$ cat config.mk
export PLATFORM = asap7
export DESIGN_NAME = p_update_sequencer_flat
export DESIGN_NICKNAME = d
export VERILOG_FILES = /design/src/rtl/p_update_sequencer_pkg.sv /design/src/rtl/p_update_sequencer_if.sv /design/src/rtl/p_update_sequencer_valid_addr_delay_line.sv /design/src/rtl/p_update_sequencer.sv /design/src/flat_wrapper.sv
export SDC_FILE = /design/constraint.sdc
export NUM_CORES = 1
export LEC_CHECK = 0
export BUFFER_PORTS_ARGS = -buffer_cell BUFx4_ASAP7_75t_R
export CORE_ASPECT_RATIO = 0.7
export CORE_MARGIN = 2
export CORE_UTILIZATION = 45
export CORNER = BC
export CTS_BUF_LIST = BUFx2_ASAP7_75t_R
export CTS_CLUSTER_SIZE = 24
export DETAILED_ROUTE_END_ITERATION = 8
export PLACE_DENSITY_LB_ADDON = 0.15
export SETUP_SLACK_MARGIN = 50.0
export SYNTH_ARGS = -nofsm -noshare
export SYNTH_HDL_FRONTEND = slang
export SYNTH_SLANG_ARGS = --single-unit
$ cat constraint.sdc
# times in ps, capacitances in fF
create_clock -name clk -period 860 [get_ports clk]
set_clock_uncertainty 15 [all_clocks]
set_input_delay 129 -clock clk [delete_from_list [all_inputs] [get_ports clk]]
set_output_delay 129 -clock clk [all_outputs]
set_load 2 [all_outputs]
$ cat src/rtl/p_update_sequencer_pkg.sv
// Shared CG solver definitions: memP geometry, default datapath latency and
// the p-update sequencer state encoding.
package p_update_sequencer_pkg;

  localparam int ELEMENT_WIDTH    = 32;
  localparam int NO_OF_UNITS      = 8;
  localparam int ADDRESS_WIDTH    = 20;
  localparam int MAX_ROWS         = 1001;
  localparam int DATAPATH_LATENCY = 4;

  typedef enum logic [1:0] {
    IDLE  = 2'd0,
    ISSUE = 2'd1,
    DRAIN = 2'd2,
    DONE  = 2'd3
  } seq_state_e;

  // Requested rows beyond the memP depth are silently truncated to the depth.
  function automatic logic [31:0] clamp_rows(input logic [31:0] requested,
                                             input logic [31:0] limit);
    return (requested > limit) ? limit : requested;
  endfunction

endpackage

$ cat src/rtl/p_update_sequencer_if.sv
// Handshake and memP bus between the p-update sequencer, the p = r + beta*p
// datapath and memP.
interface p_update_sequencer_if
  import p_update_sequencer_pkg::*;
#(
  parameter int element_width = ELEMENT_WIDTH,
  parameter int no_of_units   = NO_OF_UNITS,
  parameter int address_width = ADDRESS_WIDTH
);

  logic                                 start;
  logic [address_width-1:0]             row_count;
  logic [address_width-1:0]             read_address;
  logic                                 dp_issue;
  logic [no_of_units*element_width-1:0] dp_result;
  logic [address_width-1:0]             write_address;
  logic [no_of_units*element_width-1:0] write_data;
  logic                                 write_enable;
  logic                                 busy;
  logic                                 finish;

  // Controller / datapath side: requests passes and supplies result rows.
  modport master (
    output start,
    output row_count,
    output dp_result,
    input  read_address,
    input  dp_issue,
    input  write_address,
    input  write_data,
    input  write_enable,
    input  busy,
    input  finish
  );

  // Sequencer side.
  modport slave (
    input  start,
    input  row_count,
    input  dp_result,
    output read_address,
    output dp_issue,
    output write_address,
    output write_data,
    output write_enable,
    output busy,
    output finish
  );

endinterface

$ cat src/rtl/p_update_sequencer_valid_addr_delay_line.sv
// Carries the issued-row valid bit and row address alongside the datapath so
// the result row can be matched to its memP write address at the tail.
module valid_addr_delay_line #(
  parameter int depth      = 4,
  parameter int addr_width = 20
) (
  input  logic                  clk,
  input  logic                  reset,
  input  logic                  in_valid_i,
  input  logic [addr_width-1:0] in_addr_i,
  output logic                  out_valid_o,
  output logic [addr_width-1:0] out_addr_o
);

  logic [depth-1:0]      valid_q;
  logic [addr_width-1:0] addr_q [depth];

  always_ff @(posedge clk or posedge reset) begin
    if (reset) begin
      valid_q[0] <= 1'b0;
      addr_q[0]  <= '0;
    end else begin
      valid_q[0] <= in_valid_i;
      addr_q[0]  <= in_addr_i;
    end
  end

  // Clearing the valids on reset is what discards rows still in flight.
  for (genvar gi = 1; gi < depth; gi++) begin : g_stage
    always_ff @(posedge clk or posedge reset) begin
      if (reset) begin
        valid_q[gi] <= 1'b0;
        addr_q[gi]  <= '0;
      end else begin
        valid_q[gi] <= valid_q[gi-1];
        addr_q[gi]  <= addr_q[gi-1];
      end
    end
  end

  assign out_valid_o = valid_q[depth-1];
  assign out_addr_o  = addr_q[depth-1];

endmodule

$ cat src/rtl/p_update_sequencer.sv
// Streams memP rows 0..N-1 through the p = r + beta*p datapath, one per cycle,
// and writes each result row back to the same address after the fixed latency.
module p_update_sequencer
  import p_update_sequencer_pkg::*;
#(
  parameter int element_width    = ELEMENT_WIDTH,
  parameter int no_of_units      = NO_OF_UNITS,
  parameter int address_width    = ADDRESS_WIDTH,
  parameter int datapath_latency = DATAPATH_LATENCY,
  parameter int max_rows         = MAX_ROWS
) (
  input  logic                 clk,
  input  logic                 reset,
  p_update_sequencer_if.slave  bus
);

  localparam int row_width = no_of_units * element_width;

  seq_state_e               state_q, state_d;
  logic [address_width-1:0] rows_q, rows_d;
  logic [address_width-1:0] rd_addr_q, rd_addr_d;
  logic [address_width-1:0] wr_addr_q;
  logic [row_width-1:0]     wr_data_q;
  logic                     wr_en_q;

  logic [address_width-1:0] rows_requested;
  logic [address_width-1:0] last_row;
  logic                     issue_active;
  logic                     tail_valid;
  logic [address_width-1:0] tail_addr;

  assign rows_requested = address_width'(clamp_rows(32'(bus.row_count), 32'(max_rows)));
  assign last_row       = rows_q - address_width'(1);
  assign issue_active   = (state_q == ISSUE);

  always_ff @(posedge clk or posedge reset) begin
    if (reset) begin
      state_q   <= IDLE;
      rows_q    <= '0;
      rd_addr_q <= '0;
    end else begin
      state_q   <= state_d;
      rows_q    <= rows_d;
      rd_addr_q <= rd_addr_d;
    end
  end

  always_comb begin
    state_d   = state_q;
    rows_d    = rows_q;
    rd_addr_d = rd_addr_q;
    case (state_q)
      IDLE: begin
        if (bus.start) begin
          rows_d    = rows_requested;
          rd_addr_d = '0;
          state_d   = (rows_requested == '0) ? DONE : ISSUE;
        end
      end
      ISSUE: begin
        // The counter parks on the last row so read_address holds during DRAIN.
        if (rd_addr_q == last_row) begin
          state_d = DRAIN;
        end else begin
          rd_addr_d = rd_addr_q + address_width'(1);
        end
      end
      DRAIN: begin
        if (wr_en_q && (wr_addr_q == last_row)) begin
          state_d = DONE;
        end
      end
      DONE: begin
        state_d = IDLE;
      end
      default: begin
        state_d = IDLE;
      end
    endcase
  end

  valid_addr_delay_line #(
    .depth      (datapath_latency),
    .addr_width (address_width)
  ) u_valid_addr_delay_line (
    .clk         (clk),
    .reset       (reset),
    .in_valid_i  (issue_active),
    .in_addr_i   (rd_addr_q),
    .out_valid_o (tail_valid),
    .out_addr_o  (tail_addr)
  );

  // dp_result is only meaningful in the cycle the matching row reaches the tail.
  always_ff @(posedge clk or posedge reset) begin
    if (reset) begin
      wr_en_q   <= 1'b0;
      wr_addr_q <= '0;
      wr_data_q <= '0;
    end else begin
      wr_en_q <= tail_valid;
      if (tail_valid) begin
        wr_addr_q <= tail_addr;
        wr_data_q <= bus.dp_result;
      end
    end
  end

  assign bus.read_address  = rd_addr_q;
  assign bus.dp_issue      = issue_active;
  assign bus.write_address = wr_addr_q;
  assign bus.write_data    = wr_data_q;
  assign bus.write_enable  = wr_en_q;
  assign bus.busy          = (state_q != IDLE);
  assign bus.finish        = (state_q == DONE);

endmodule

$ cat src/flat_wrapper.sv
// flat-port wrapper written by rule: the top's interface ports become plain ports
module p_update_sequencer_flat import p_update_sequencer_pkg::*;
#(
  parameter int element_width    = ELEMENT_WIDTH,
  parameter int no_of_units      = NO_OF_UNITS,
  parameter int address_width    = ADDRESS_WIDTH,
  parameter int datapath_latency = DATAPATH_LATENCY,
  parameter int max_rows         = MAX_ROWS
)
  (clk, reset, bus_start, bus_row_count, bus_dp_result, bus_read_address, bus_dp_issue, bus_write_address, bus_write_data, bus_write_enable, bus_busy, bus_finish);
  p_update_sequencer_if #(.element_width(element_width), .no_of_units(no_of_units), .address_width(address_width)) bus_i ();
  input  logic clk;
  input  logic reset;
  input wire logic [$bits(bus_i.start)-1:0] bus_start;
  input wire logic [$bits(bus_i.row_count)-1:0] bus_row_count;
  input wire logic [$bits(bus_i.dp_result)-1:0] bus_dp_result;
  output wire logic [$bits(bus_i.read_address)-1:0] bus_read_address;
  output wire logic [$bits(bus_i.dp_issue)-1:0] bus_dp_issue;
  output wire logic [$bits(bus_i.write_address)-1:0] bus_write_address;
  output wire logic [$bits(bus_i.write_data)-1:0] bus_write_data;
  output wire logic [$bits(bus_i.write_enable)-1:0] bus_write_enable;
  output wire logic [$bits(bus_i.busy)-1:0] bus_busy;
  output wire logic [$bits(bus_i.finish)-1:0] bus_finish;
  assign bus_i.start = bus_start;
  assign bus_i.row_count = bus_row_count;
  assign bus_i.dp_result = bus_dp_result;
  assign bus_read_address = bus_i.read_address;
  assign bus_dp_issue = bus_i.dp_issue;
  assign bus_write_address = bus_i.write_address;
  assign bus_write_data = bus_i.write_data;
  assign bus_write_enable = bus_i.write_enable;
  assign bus_busy = bus_i.busy;
  assign bus_finish = bus_i.finish;
  p_update_sequencer #(.element_width(element_width), .no_of_units(no_of_units), .address_width(address_width), .datapath_latency(datapath_latency), .max_rows(max_rows)) u_core (.clk(clk), .reset(reset), .bus(bus_i));
endmodule
# [After elaboration in Yosys (flattened, before gate mapping)]
# Index checks and enable logic that the tools add are counted.
[word_totals] regBits=403 input_bits=279
[classes] add_sub_neg=2 n_lt_le_gt_ge=1 n_eq_ne=9 muxes=9 reduce_logical=8
[op_table] operator="$mux 20" count=3
[op_table] operator="$eq 20x20->1" count=2
[op_table] operator="$pmux 20 s2" count=1
[op_table] operator="$add 20x1->20 const B" count=1
[op_table] operator="$gt 20x10->1 const B" count=1
[op_table] operator="$logic_not 20->1" count=1
[op_table] operator="$sub 20x1->20 const B" count=1
[op_table] operator="$mux 2" count=4
[op_table] operator="$pmux 2 s4" count=1
[op_table] operator="$reduce_and 3->1" count=2
[op_table] operator="$eq 2x2->1 const B" count=2
[op_table] operator="$ne 2x1->1 const B" count=2
[op_table] operator="$ne 2x2->1 const B" count=2
[op_table] operator="$reduce_bool 2->1" count=2
[op_table] operator="$eq 2x1->1 const B" count=1
[op_table] operator="$logic_not 2->1" count=1
[op_table] operator="$reduce_and 2->1" count=1
[op_table] operator="$logic_and 1x1->1" count=1

# [Depth between registers and ports, before layout]
# Gate-level depths: netlist (run 1).
[logic_depth] depth_word=6 ltp_mapped=10

# [Cells and area by module]
# From an unflattened synthesis (run 1), not the netlist that was laid out.
[hier_totals] cells_unflattened=1950 area_unflattened_um2=266.931
[modules_own_cells] mod="p_update_sequencer" n_inst=1 cells_each=1760 area_per_inst_um2=227.390
[modules_own_cells] mod="valid_addr_delay_line" n_inst=1 cells_each=190 area_per_inst_um2=39.541

# [Least setup slack after synthesis (run 1)]
# No wires, ideal clock.
[synth_path] path_kind="register -> register" startpoint="register u_core.rows_q[1]" endpoint="register u_core.rd_addr_q[5] (netlist: u_core.bus.read_address[5])" setup_time_ps=14.9 arrival_ps=285.3 required_time_ps=830.1 path_slack_ps=544.8 path_stages_with_launch=11 n_path_buf=3 synth_period_minus_slack_ps=315.2 cell_sequence="DFFASRHQNx1 > BUFx6f > AND4x1 > BUFx6f > AND3x1 > XNOR2x2 > XNOR2x2 > OR5x2 > AOI21x1 > BUFx6f > AO221x2"
[synth_via] elab_chain_len=4
[synth_lines] element="start, declared" line="p_update_sequencer.sv:20" rtl="logic [address_width-1:0] rows_q, rows_d;"
[synth_lines] element="start signal, assigned" line="p_update_sequencer.sv:43" rtl="rows_q <= rows_d;"
[synth_lines] element="$sub 20x1->20" line="p_update_sequencer.sv:33" rtl="assign last_row = rows_q - address_width'(1);"
[synth_lines] element="$eq 20x20->1" line="p_update_sequencer.sv:62" rtl="if (rd_addr_q == last_row) begin"
[synth_lines] element="$ne 2x2->1 (no line)"
[synth_lines] element="$reduce_and 3->1 (no line)"
[synth_lines] element="end signal, assigned" line="p_update_sequencer.sv:44" rtl="rd_addr_q <= rd_addr_d;"
[synth_lines] element="end, declared" line="p_update_sequencer.sv:21" rtl="logic [address_width-1:0] rd_addr_q, rd_addr_d;"
# No other way between the ends.
# A chain may end at the register's enable or synchronous reset.

# [Worst setup path in the final report (run 1)]
[layout_path] startpoint="register u_core.rows_q[1]" endpoint="register u_core.rd_addr_q[19] (netlist: u_core.bus.read_address[19])"
# Same word-level chain as after synthesis.

==> results.json, run 1 <==
{
  "status": "finished with violations",
  "violations": "slew limit",
  "cts_resized": 0,
  "p_per_area_nw_per_um2": 2581,
  "clock_power_share_pct": 47.0,
  "crit_type": "register to register",
  "cts_setup_buffers": 0,
  "netSwitchingFraction_pct": 33.60,
  "cts.sinks": 393,
  "combPwrFrac_pct": 9.2,
  "drc": 0,
  "synth.avg_cell_area_sq_um": 0.1511,
  "synth_fa_ha_area_share_pct": 0,
  "pin_count": 579,
  "cp_data_required_time_ps": 908,
  "final_hold_viol_count": 0,
  "power_frac_seq_pct": 43.8,
  "yosys_warnings": 1,
  "min_period_ps": 392.5,
  "final_layout_size_suffix_gt1_share_pct": 39.51,
  "grt_max_degree": 179,
  "ys_ff_latch": 393,
  "design_area_sq_um": 326.9,
  "start_util_pct": 45.77,
  "rows": 71,
  "stdcell_count": 2795,
  "cp-start-kind": "register",
  "p_sw_mw": 0.2835,
  "cap_violations": 0,
  "dr.pass1.iters": 4,
  "layout.nets": 2856,
  "die_area_sq_um": 743.7,
  "vias": 18000,
  "n_antenna_cell": 0,
  "vias_per_cell": 6.441,
  "hpwl_mm": 5.287,
  "grt_overflow": 0,
  "p_total_mw": 0.8436,
  "synth_xor_area_share_pct": 1.256,
  "mostFrequentLayoutCells": "578 x BUFx4, 393 x DFFASRHQNx1, 393 x TIEHIx1",
  "hold_path.class": "register to register",
  "grt_pass1_wl_mm": 10.14,
  "synth-simple-area-share_pct": 15.20,
  "clk_latency_ps": 78,
  "tightestPinTransition_ps": 366.3,
  "path_clk_slew_ps": 18,
  "gp_congestion": 0.5883,
  "end_kind": "register",
  "fmax_mhz": 2548,
  "crit_fanout": 19,
  "p_int_mw": 0.5600,
  "async_reset_ff_share_pct": 100.0,
  "synth_comb_area_leader": "simple AND/OR/NAND/NOR gates",
  "synth-compound-area-share_pct": 12.92,
  "worst_ep_arrival_time_ps": 440,
  "slew_headroom_pct": -14.47,
  "first_iter_violations": 464,
  "die_w_um": 31.75,
  "cts_buffer_depth": 3,
  "fillers": 2838,
  "wl_per_cell_um": 2.483,
  "hold_ws_ps": 11.64,
  "fin_util_pct": 61.67,
  "finalSetupViolCount": 0,
  "area.growth.synth_to_final_pct": 34.75,
  "grt_pass1_vias": 16440,
  "leakagePower_nw": 177.5,
  "dp.cells": 2686,
  "synthCells": 1605,
  "min_period_over_period_pct": 45.64,
  "htree_levels": 3,
  "syn_area_sq_um": 242.6,
  "cts_made_buffers": 67,
  "ant_nets": 0,
  "layout_commonest_cell": "BUFx4",
  "maxSlewViolCount": 63,
  "placed_area_sq_um": 319.1,
  "cts_tree": "done",
  "grt_util_all_layers_pct": 10.99,
  "core_sq_um": 530.0,
  "cts_hold_buf": 0,
  "fin_ws_ps": 467.5,
  "fin_tns_setup_ps": 0,
  "wl_mm": 6.939,
  "ir_worst_vdd_mv": 0.9325,
  "synth-main-ff-cell": "DFFASRHQNx1",
  "rsz0062_at_grt": "false",
  "port_buffers": 578,
  "cts_root_buf": "BUFx2",
  "ys_seq_area_share_pct": 61.42,
  "synth_cell_types": 33,
  "dieHeight_um": 23.42,
  "dp_slack_ps": 477.9
}
## synthesized netlist by cell type, drive strengths merged (6+ instances only)
| library cell | count | share of area (%) |
|---|---|---|
| DFFASRHQN | 393 | 61 |
| INV | 377 | 6.8 |
| AND2 | 268 | 9.7 |
| AO21 | 266 | 9.6 |
| BUF | 74 | 2.4 |
| NAND2 | 31 | 1.1 |
| OA21 | 30 | 1.3 |
| AND3 | 26 | 0.94 |
| NOR2 | 23 | 0.83 |
| AO221 | 19 | 1.2 |
| OR3 | 18 | 0.65 |
| XNOR2 | 14 | 0.93 |
| AND4 | 12 | 0.50 |
| OR4 | 12 | 0.50 |
| OR5 | 6 | 0.29 |
## cells by family (layout without fill, tap and decap cells)
| kind of cell | count (synthesis) | after routing |
|---|---|---|
| compound gates | 332 | 332 |
| xor+xnor | 19 | 19 |
| buf+inv | 451 | 1071 |
| flops | 393 | 393 |
| other cells | 1 | 393 |
| simple gates | 409 | 409 |
## power groups by stage
stage                     Clock [mW]  Combinational [mW]  Sequential (mW)
after detailed placement           0              0.0770            0.381
final                          0.396              0.0778            0.370
after floorplan                    0              0.0272            0.382
after CTS                      0.402              0.0772            0.370
after global routing           0.428              0.0819            0.369
after global placement             0              0.0767            0.381
## layout make-up
type	instances	area, sq um	area share [%]
flip-flops and latches	393	149.0	45.58
repair buffers	585	59.84	18.31
clock inverters	12	0.7290	0.2230
inverters	377	16.59	5.076
well taps	178	5.190	1.588
clock buffers	97	7.071	2.163
multi-input cells	760	71.27	21.80
tie cells	393	17.19	5.259
## worst max-delay path, cell delays in order, from the launching register on
cell and delay, ps:
DFFASRHQNx1 68, AND4x1 61, AND3x1 32, XNOR2x2 26, XNOR2x2 25, OR5x2 57
AOI21x1 48, AO221x2 37
## flip-flops by register name, indices dropped and copies added, names as in the netlist
name / cells
u_core.bus.write_data: 256
u_core.u_valid_addr_delay_line.addr_q: 60
u_core.bus.read_address: 20
u_core.bus.write_address: 20
u_core.u_valid_addr_delay_line.out_addr_o: 20
u_core.rows_q: 10
u_core.u_valid_addr_delay_line.valid_q: 3
u_core.state_q: 2
u_core.bus.write_enable: 1
u_core.u_valid_addr_delay_line.out_valid_o: 1
## worst paths after layout
| path | start | to | slack (ps) | depth (start not counted) |
|---|---|---|---|---|
| worst max-delay path | u_core.rows_q[1] | u_core.bus.read_address[19] | 467 | 7 |
| worst min-delay path | u_core.u_valid_addr_delay_line.addr_q[60] | u_core.u_valid_addr_delay_line.addr_q[40] | 12 | 1 |
| worst max register to register | u_core.rows_q[1] | u_core.bus.read_address[19] | 467 | 7 |
| worst min register to register | u_core.u_valid_addr_delay_line.addr_q[60] | u_core.u_valid_addr_delay_line.addr_q[40] | 12 | 1 |
| max in group asynchronous | reset | u_core.bus.write_data[24] | 568 | 3 |
| min in group asynchronous | reset | u_core.bus.write_data[165] | 60 | 2 |
## routing by layer
metal | share of wire [%] | wire length (um) | global-route usage (%)
M4 | 15 | 1023 | 7.251
M2 | 30 | 2112 | 20.90
M5 | 9.5 | 656 | 5.629
M7 | 0 | 0 | 0
M3 | 45 | 3144 | 20.88
M6 | 0.014 | 1 | 0
Power figures use the tool's default switching activity.
==> inputs of run 2 (changes only) <==
- clock period: 860 -> 333 ps (I/O delays scaled with it)
==> run 2 against run 1 <==
Net effect:
- the run now ends clean
- hold slack worse by 2.2 ps
- non-clock buffer count increased by 859
- sequential power grew to 2.6 times the previous value
- highest routed layer unchanged
- clock power grew to 2.5 times the previous value
- fmax increased by 32%
- register-to-register slack got worse by 430 ps
- via count grew 25%
==> results.json, run 2 (synthesized netlist as in run 1, its figures left out) <==
{
  "gp_congestion": 0.5917,
  "dp.cells": 2704,
  "reg2reg_depth": 8,
  "cp-start-kind": "register",
  "stdcell_count": 3649,
  "area.growth.synth_to_final_pct": 61.21,
  "die_area_sq_um": 743.7,
  "maxSlewViolCount": 0,
  "crit_type": "register to register",
  "dp_slack_ps": 10.32,
  "htree_levels": 3,
  "largest_reg_flops": 256,
  "status": "finished clean",
  "grt_pass1_wl_mm": 11.39,
  "die_w_um": 31.75,
  "wl_mm": 8.107,
  "hpwl_mm": 5.395,
  "dieHeight_um": 23.42,
  "leakagePower_nw": 226.2,
  "cap_violations": 0,
  "grt_util_all_layers_pct": 12.11,
  "min_period_ps": 298.4,
  "grt_overflow": 0,
  "pin_count": 579,
  "rows": 71,
  "final_layout_size_suffix_gt1_share_pct": 54.42,
  "fin_tns_setup_ps": 0,
  "cts_buffer_depth": 3,
  "worst_ep_arrival_time_ps": 344,
  "slowest_delay_ps": 49,
  "fin_ws_ps": 34.55,
  "vias_per_cell": 6.152,
  "end_kind": "register",
  "n_antenna_cell": 0,
  "layout.nets": 3717,
  "hold_depth": 5,
  "core_sq_um": 530.0,
  "dr.pass1.iters": 4,
  "fmax_mhz": 3351,
  "slew_headroom_pct": 26.93,
  "ant_nets": 0,
  "tightestPinTransition_ps": 233.8,
  "cts_made_buffers": 66,
  "min_period_over_period_pct": 89.62,
  "cts.sinks": 393,
  "vias": 22450,
  "layout_commonest_cell": "BUFx2",
  "hold_ws_ps": 9.482,
  "rsz0062_at_grt": "true",
  "ir_worst_vdd_mv": 2.385,
  "p_per_area_nw_per_um2": 5924,
  "cp_data_required_time_ps": 379,
  "hold_path.class": "input port to register",
  "drc": 0,
  "first_iter_violations": 496,
  "critical_path.cell_chain": "AND4x2 -> AND4x1 -> XNOR2x2 -> XNOR2x2 -> OR5x2 -> AOI21x1 -> BUFx6f -> AO221x2",
  "cts_tree": "done",
  "final_hold_viol_count": 0,
  "port_buffers": 578,
  "clk_latency_ps": 77,
  "crit_fanout": 19,
  "cpMostUsedCell": "XNOR2x2",
  "path_clk_slew_ps": 20,
  "crit_slowest_cell": "DFFASRHQNx1",
  "cts_root_buf": "BUFx2",
  "wl_per_cell_um": 2.222,
  "grt_max_degree": 148,
  "finalSetupViolCount": 0,
  "mostFrequentLayoutCells": "920 x BUFx2, 578 x BUFx4, 393 x DFFASRHQNx1, 393 x TIEHIx1, 375 x INVx1",
  "grt_pass1_vias": 19810,
  "fin_util_pct": 73.78,
  "start_util_pct": 45.77
}
run 2: critical path: cells and delay by family, from the launching register on:
kind | cells | cell delay, ps
simple gates | 3 | 107
xor+xnor | 2 | 50
flops | 1 | 49
compound gates | 2 | 38
buf+inv | 1 | 20
run 2: final cells by class:
type,count,area [sq um]
Tie cell,393,17.19
Inverter,377,16.62
Tap cell,178,5.190
Multi-Input combinational cell,763,71.78
Fill cell,2394,139.0
Sequential cell,393,149.0
Clock buffer,93,6.780
Clock inverter,8,0.4666
Timing Repair Buffer,1444,124.0
run 2: report_power, final:
part | leakage [nW] | internal, mW | switching [mW]
clock | 4.31 | 0.370 | 0.628
sequential | 39.1 | 0.954 | 0
combinational | 183 | 0.217 | 0.147
run 2: layer usage:
layer	vias to the layer above	share of wire, %	GRT usage, %	wire length (um)
M2	11820	29	22.96	2334
M7	-	0	0	0
M5	4	7.2	4.972	584
M6	0	0.012	0	1
M4	549	14	6.533	1138
M1	8186	-	-	-
M3	1887	50	25.09	4048
run 2: final timing paths:
check | slack, ps | to | start
max | 35 | u_core.bus.read_address[19] | u_core.rows_q[0]
min | 9 | u_core.bus.write_data[38] | bus_dp_result[38]
max reg2reg | 35 | u_core.bus.read_address[19] | u_core.rows_q[0]
min reg2reg | 10 | u_core.u_valid_addr_delay_line.addr_q[27] | u_core.u_valid_addr_delay_line.addr_q[47]
max in group asynchronous | 161 | u_core.u_valid_addr_delay_line.addr_q[77] | reset
min in group asynchronous | 11 | u_core.bus.write_data[27] | reset
run 2: what timing repair did:
action,in CTS,in global routing
setup buffers,10,3
hold endpoints to repair,356,151
gates resized for setup,6,1
pin swaps,2,0
endpoints found under the setup margin,23,23
hold buffers,564,263
cloned,2,1
run 2: through the flow:
| step | total power [mW] | area (sq um) |
|---|---|---|
| floorplan | 1.055 | 259.9 |
| global placement | 1.188 | 321.4 |
| detailed placement | 1.189 | 321.4 |
| CTS | 2.262 | 371.1 |
| global route | 2.404 | 391.0 |
| finish | 2.317 | 391.0 |
==> inputs of run 3 (changes only) <==
- SETUP_SLACK_MARGIN: 50.0 -> 20.0
==> run 3 against run 2 <==
Net effect:
- critical path depth up 1
- flip-flop and latch count is the same
- design area rose by 2.6%
- critical endpoint is now u_core.bus.read_address[12]
- critical path type unchanged
- largest cell class unchanged
- first-iteration DRC count is 53% higher
==> results.json, run 3 (synthesized netlist as in run 1, its figures left out) <==
{
  "status": "finished clean",
  "layout_commonest_cell": "BUFx2",
  "tightestPinTransition_ps": 183.1,
  "wl_mm": 8.667,
  "dieHeight_um": 23.42,
  "dp.cells": 2706,
  "path_buf_inv": 2,
  "crit_fanout": 14,
  "slowest_delay_ps": 46,
  "pin_count": 579,
  "grt_util_all_layers_pct": 11.94,
  "final_layout_size_suffix_gt1_share_pct": 56.39,
  "critical_path.cell_chain": "AND4x2 -> BUFx3 -> XNOR2x2 -> XNOR2x2 -> OAI21x1 -> OR5x2 -> BUFx3 -> AND2x2 -> AO221x1",
  "largest_reg_flops": 256,
  "grt_overflow": 0,
  "core_sq_um": 530.0,
  "cts_made_buffers": 67,
  "seq_area_sq_um": 149.0,
  "first_iter_violations": 760,
  "fmax_mhz": 3254,
  "ir_worst_vdd_mv": 2.504,
  "path_clk_slew_ps": 22,
  "grt_pass1_vias": 19550,
  "end_kind": "register",
  "leakagePower_nw": 231.2,
  "wl_per_cell_um": 2.279,
  "finalSetupViolCount": 0,
  "drc": 0,
  "cp_data_required_time_ps": 390,
  "cap_violations": 0,
  "die_w_um": 31.75,
  "mostFrequentLayoutCells": "1,082 x BUFx2, 578 x BUFx4, 393 x DFFASRHQNx1, 393 x TIEHIx1, 375 x INVx1",
  "crit_type": "register to register",
  "crit_slowest_cell": "DFFASRHQNx1",
  "p_per_area_nw_per_um2": 5950,
  "start_util_pct": 45.77,
  "cp-start-kind": "register",
  "n_antenna_cell": 0,
  "gp_congestion": 0.6014,
  "cts_buffer_depth": 3,
  "final_hold_viol_count": 0,
  "fillers": 2179,
  "htree_levels": 3,
  "maxSlewViolCount": 0,
  "cts_tree": "done",
  "critical_path.top_delay_family": "simple AND/OR/NAND/NOR gates",
  "ant_nets": 0,
  "cts_root_buf": "BUFx2",
  "slew_headroom_pct": 42.77,
  "grt_pass1_wl_mm": 11.23,
  "multiInputGateArea_sq_um": 71.44,
  "layout.nets": 3868,
  "fin_ws_ps": 25.69,
  "fin_tns_setup_ps": 0,
  "vias_per_cell": 6.188,
  "worst_ep_arrival_time_ps": 364,
  "die_area_sq_um": 743.7,
  "vias": 23530,
  "rows": 71,
  "hold_path.class": "input port to register",
  "rsz0062_at_grt": "false",
  "clk_latency_ps": 78,
  "min_period_ps": 307.3,
  "hpwl_mm": 5.322,
  "dr.pass1.iters": 4,
  "port_buffers": 578,
  "stdcell_count": 3803,
  "area.growth.synth_to_final_pct": 65.38,
  "min_period_over_period_pct": 92.28,
  "dp_slack_ps": 10.11,
  "grt_max_degree": 97,
  "cts.sinks": 393
}
## run 3: changes by cell type in the layout (fill, tap and decap cells not counted), sizes merged
cell,change
INV,+1
BUF,+155
AND4,-1
AND2,-1
## run 3: metal layers
| layer | vias up | routed length [um] | global-route usage, % |
|---|---|---|---|
| M2 | 12320 | 2401 | 23.05 |
| M6 | 0 | 0 | 0 |
| M1 | 8487 | - | - |
| M4 | 579 | 1164 | 5.918 |
| M7 | - | 0 | 0 |
| M5 | 2 | 618 | 4.712 |
| M3 | 2147 | 4482 | 24.93 |
## run 3: stage by stage
| step | utilization [%] | hold slack (ps) | cell area, sq um | power (mW) |
|---|---|---|---|---|
| 2_1_floorplan | - | 15.83 | 259.7 | 1.055 |
| 3_5_place_dp | 60.58 | 16.12 | 321.1 | 1.186 |
| 6_report | 75.69 | 9.169 | 401.2 | 2.387 |
| 5_1_grt | 75.69 | -0.6542 | 401.2 | 2.474 |
| 3_3_place_gp | 60.58 | 15.95 | 321.1 | 1.186 |
| 4_1_cts | 69.83 | -32.96 | 370.1 | 2.282 |
## run 3: final timing paths
| kind | end | start | depth (start not counted) | slack (ps) |
|---|---|---|---|---|
| setup / recovery | u_core.bus.read_address[12] | u_core.rows_q[3] | 9 | 26 |
| hold / removal | u_core.bus.write_data[156] | bus_dp_result[156] | 5 | 9 |
| setup reg to reg | u_core.bus.read_address[12] | u_core.rows_q[3] | 9 | 26 |
| hold reg to reg | u_core.u_valid_addr_delay_line.out_addr_o[5] | u_core.u_valid_addr_delay_line.addr_q[25] | 1 | 11 |
| max in group asynchronous | u_core.bus.write_data[42] | reset | 6 | 161 |
| min in group asynchronous | u_core.bus.write_data[13] | reset | 5 | 11 |
## run 3: area by class of cell
type | instances | share of cell area [%]
Tap cell | 178 | 1.294
Multi-Input combinational cell | 761 | 17.81
Tie cell | 393 | 4.285
Sequential cell | 393 | 37.14
Inverter | 377 | 4.143
Clock buffer | 96 | 1.745
Clock inverter | 9 | 0.1381
Timing Repair Buffer | 1596 | 33.45
## run 3: where the power goes
part           internal, mW  total (mW)  switching [mW]
Sequential            0.954       0.954               0
Combinational         0.244       0.405           0.160
Clock                 0.384        1.03           0.644
Total                  1.58        2.39           0.805
## run 3: what timing repair did
action | 4_1_cts | 5_1_grt
hold buffers | 564 | 422
setup buffers | 3 | 2
pin swaps | 0 | 1
setup endpoints to repair | 18 | 16
endpoints found under the hold margin | 355 | 304
gates cloned | 0 | 1
gates resized for setup | 2 | 1
## run 3: worst register-to-register path, stage delays in order, from the launching register on
cell and delay, ps:
DFFASRHQNx1 46, AND4x2 39, BUFx3 24, XNOR2x2 28, XNOR2x2 22, OAI21x1 8
OR5x2 40, BUFx3 24, AND2x2 31, AO221x1 25
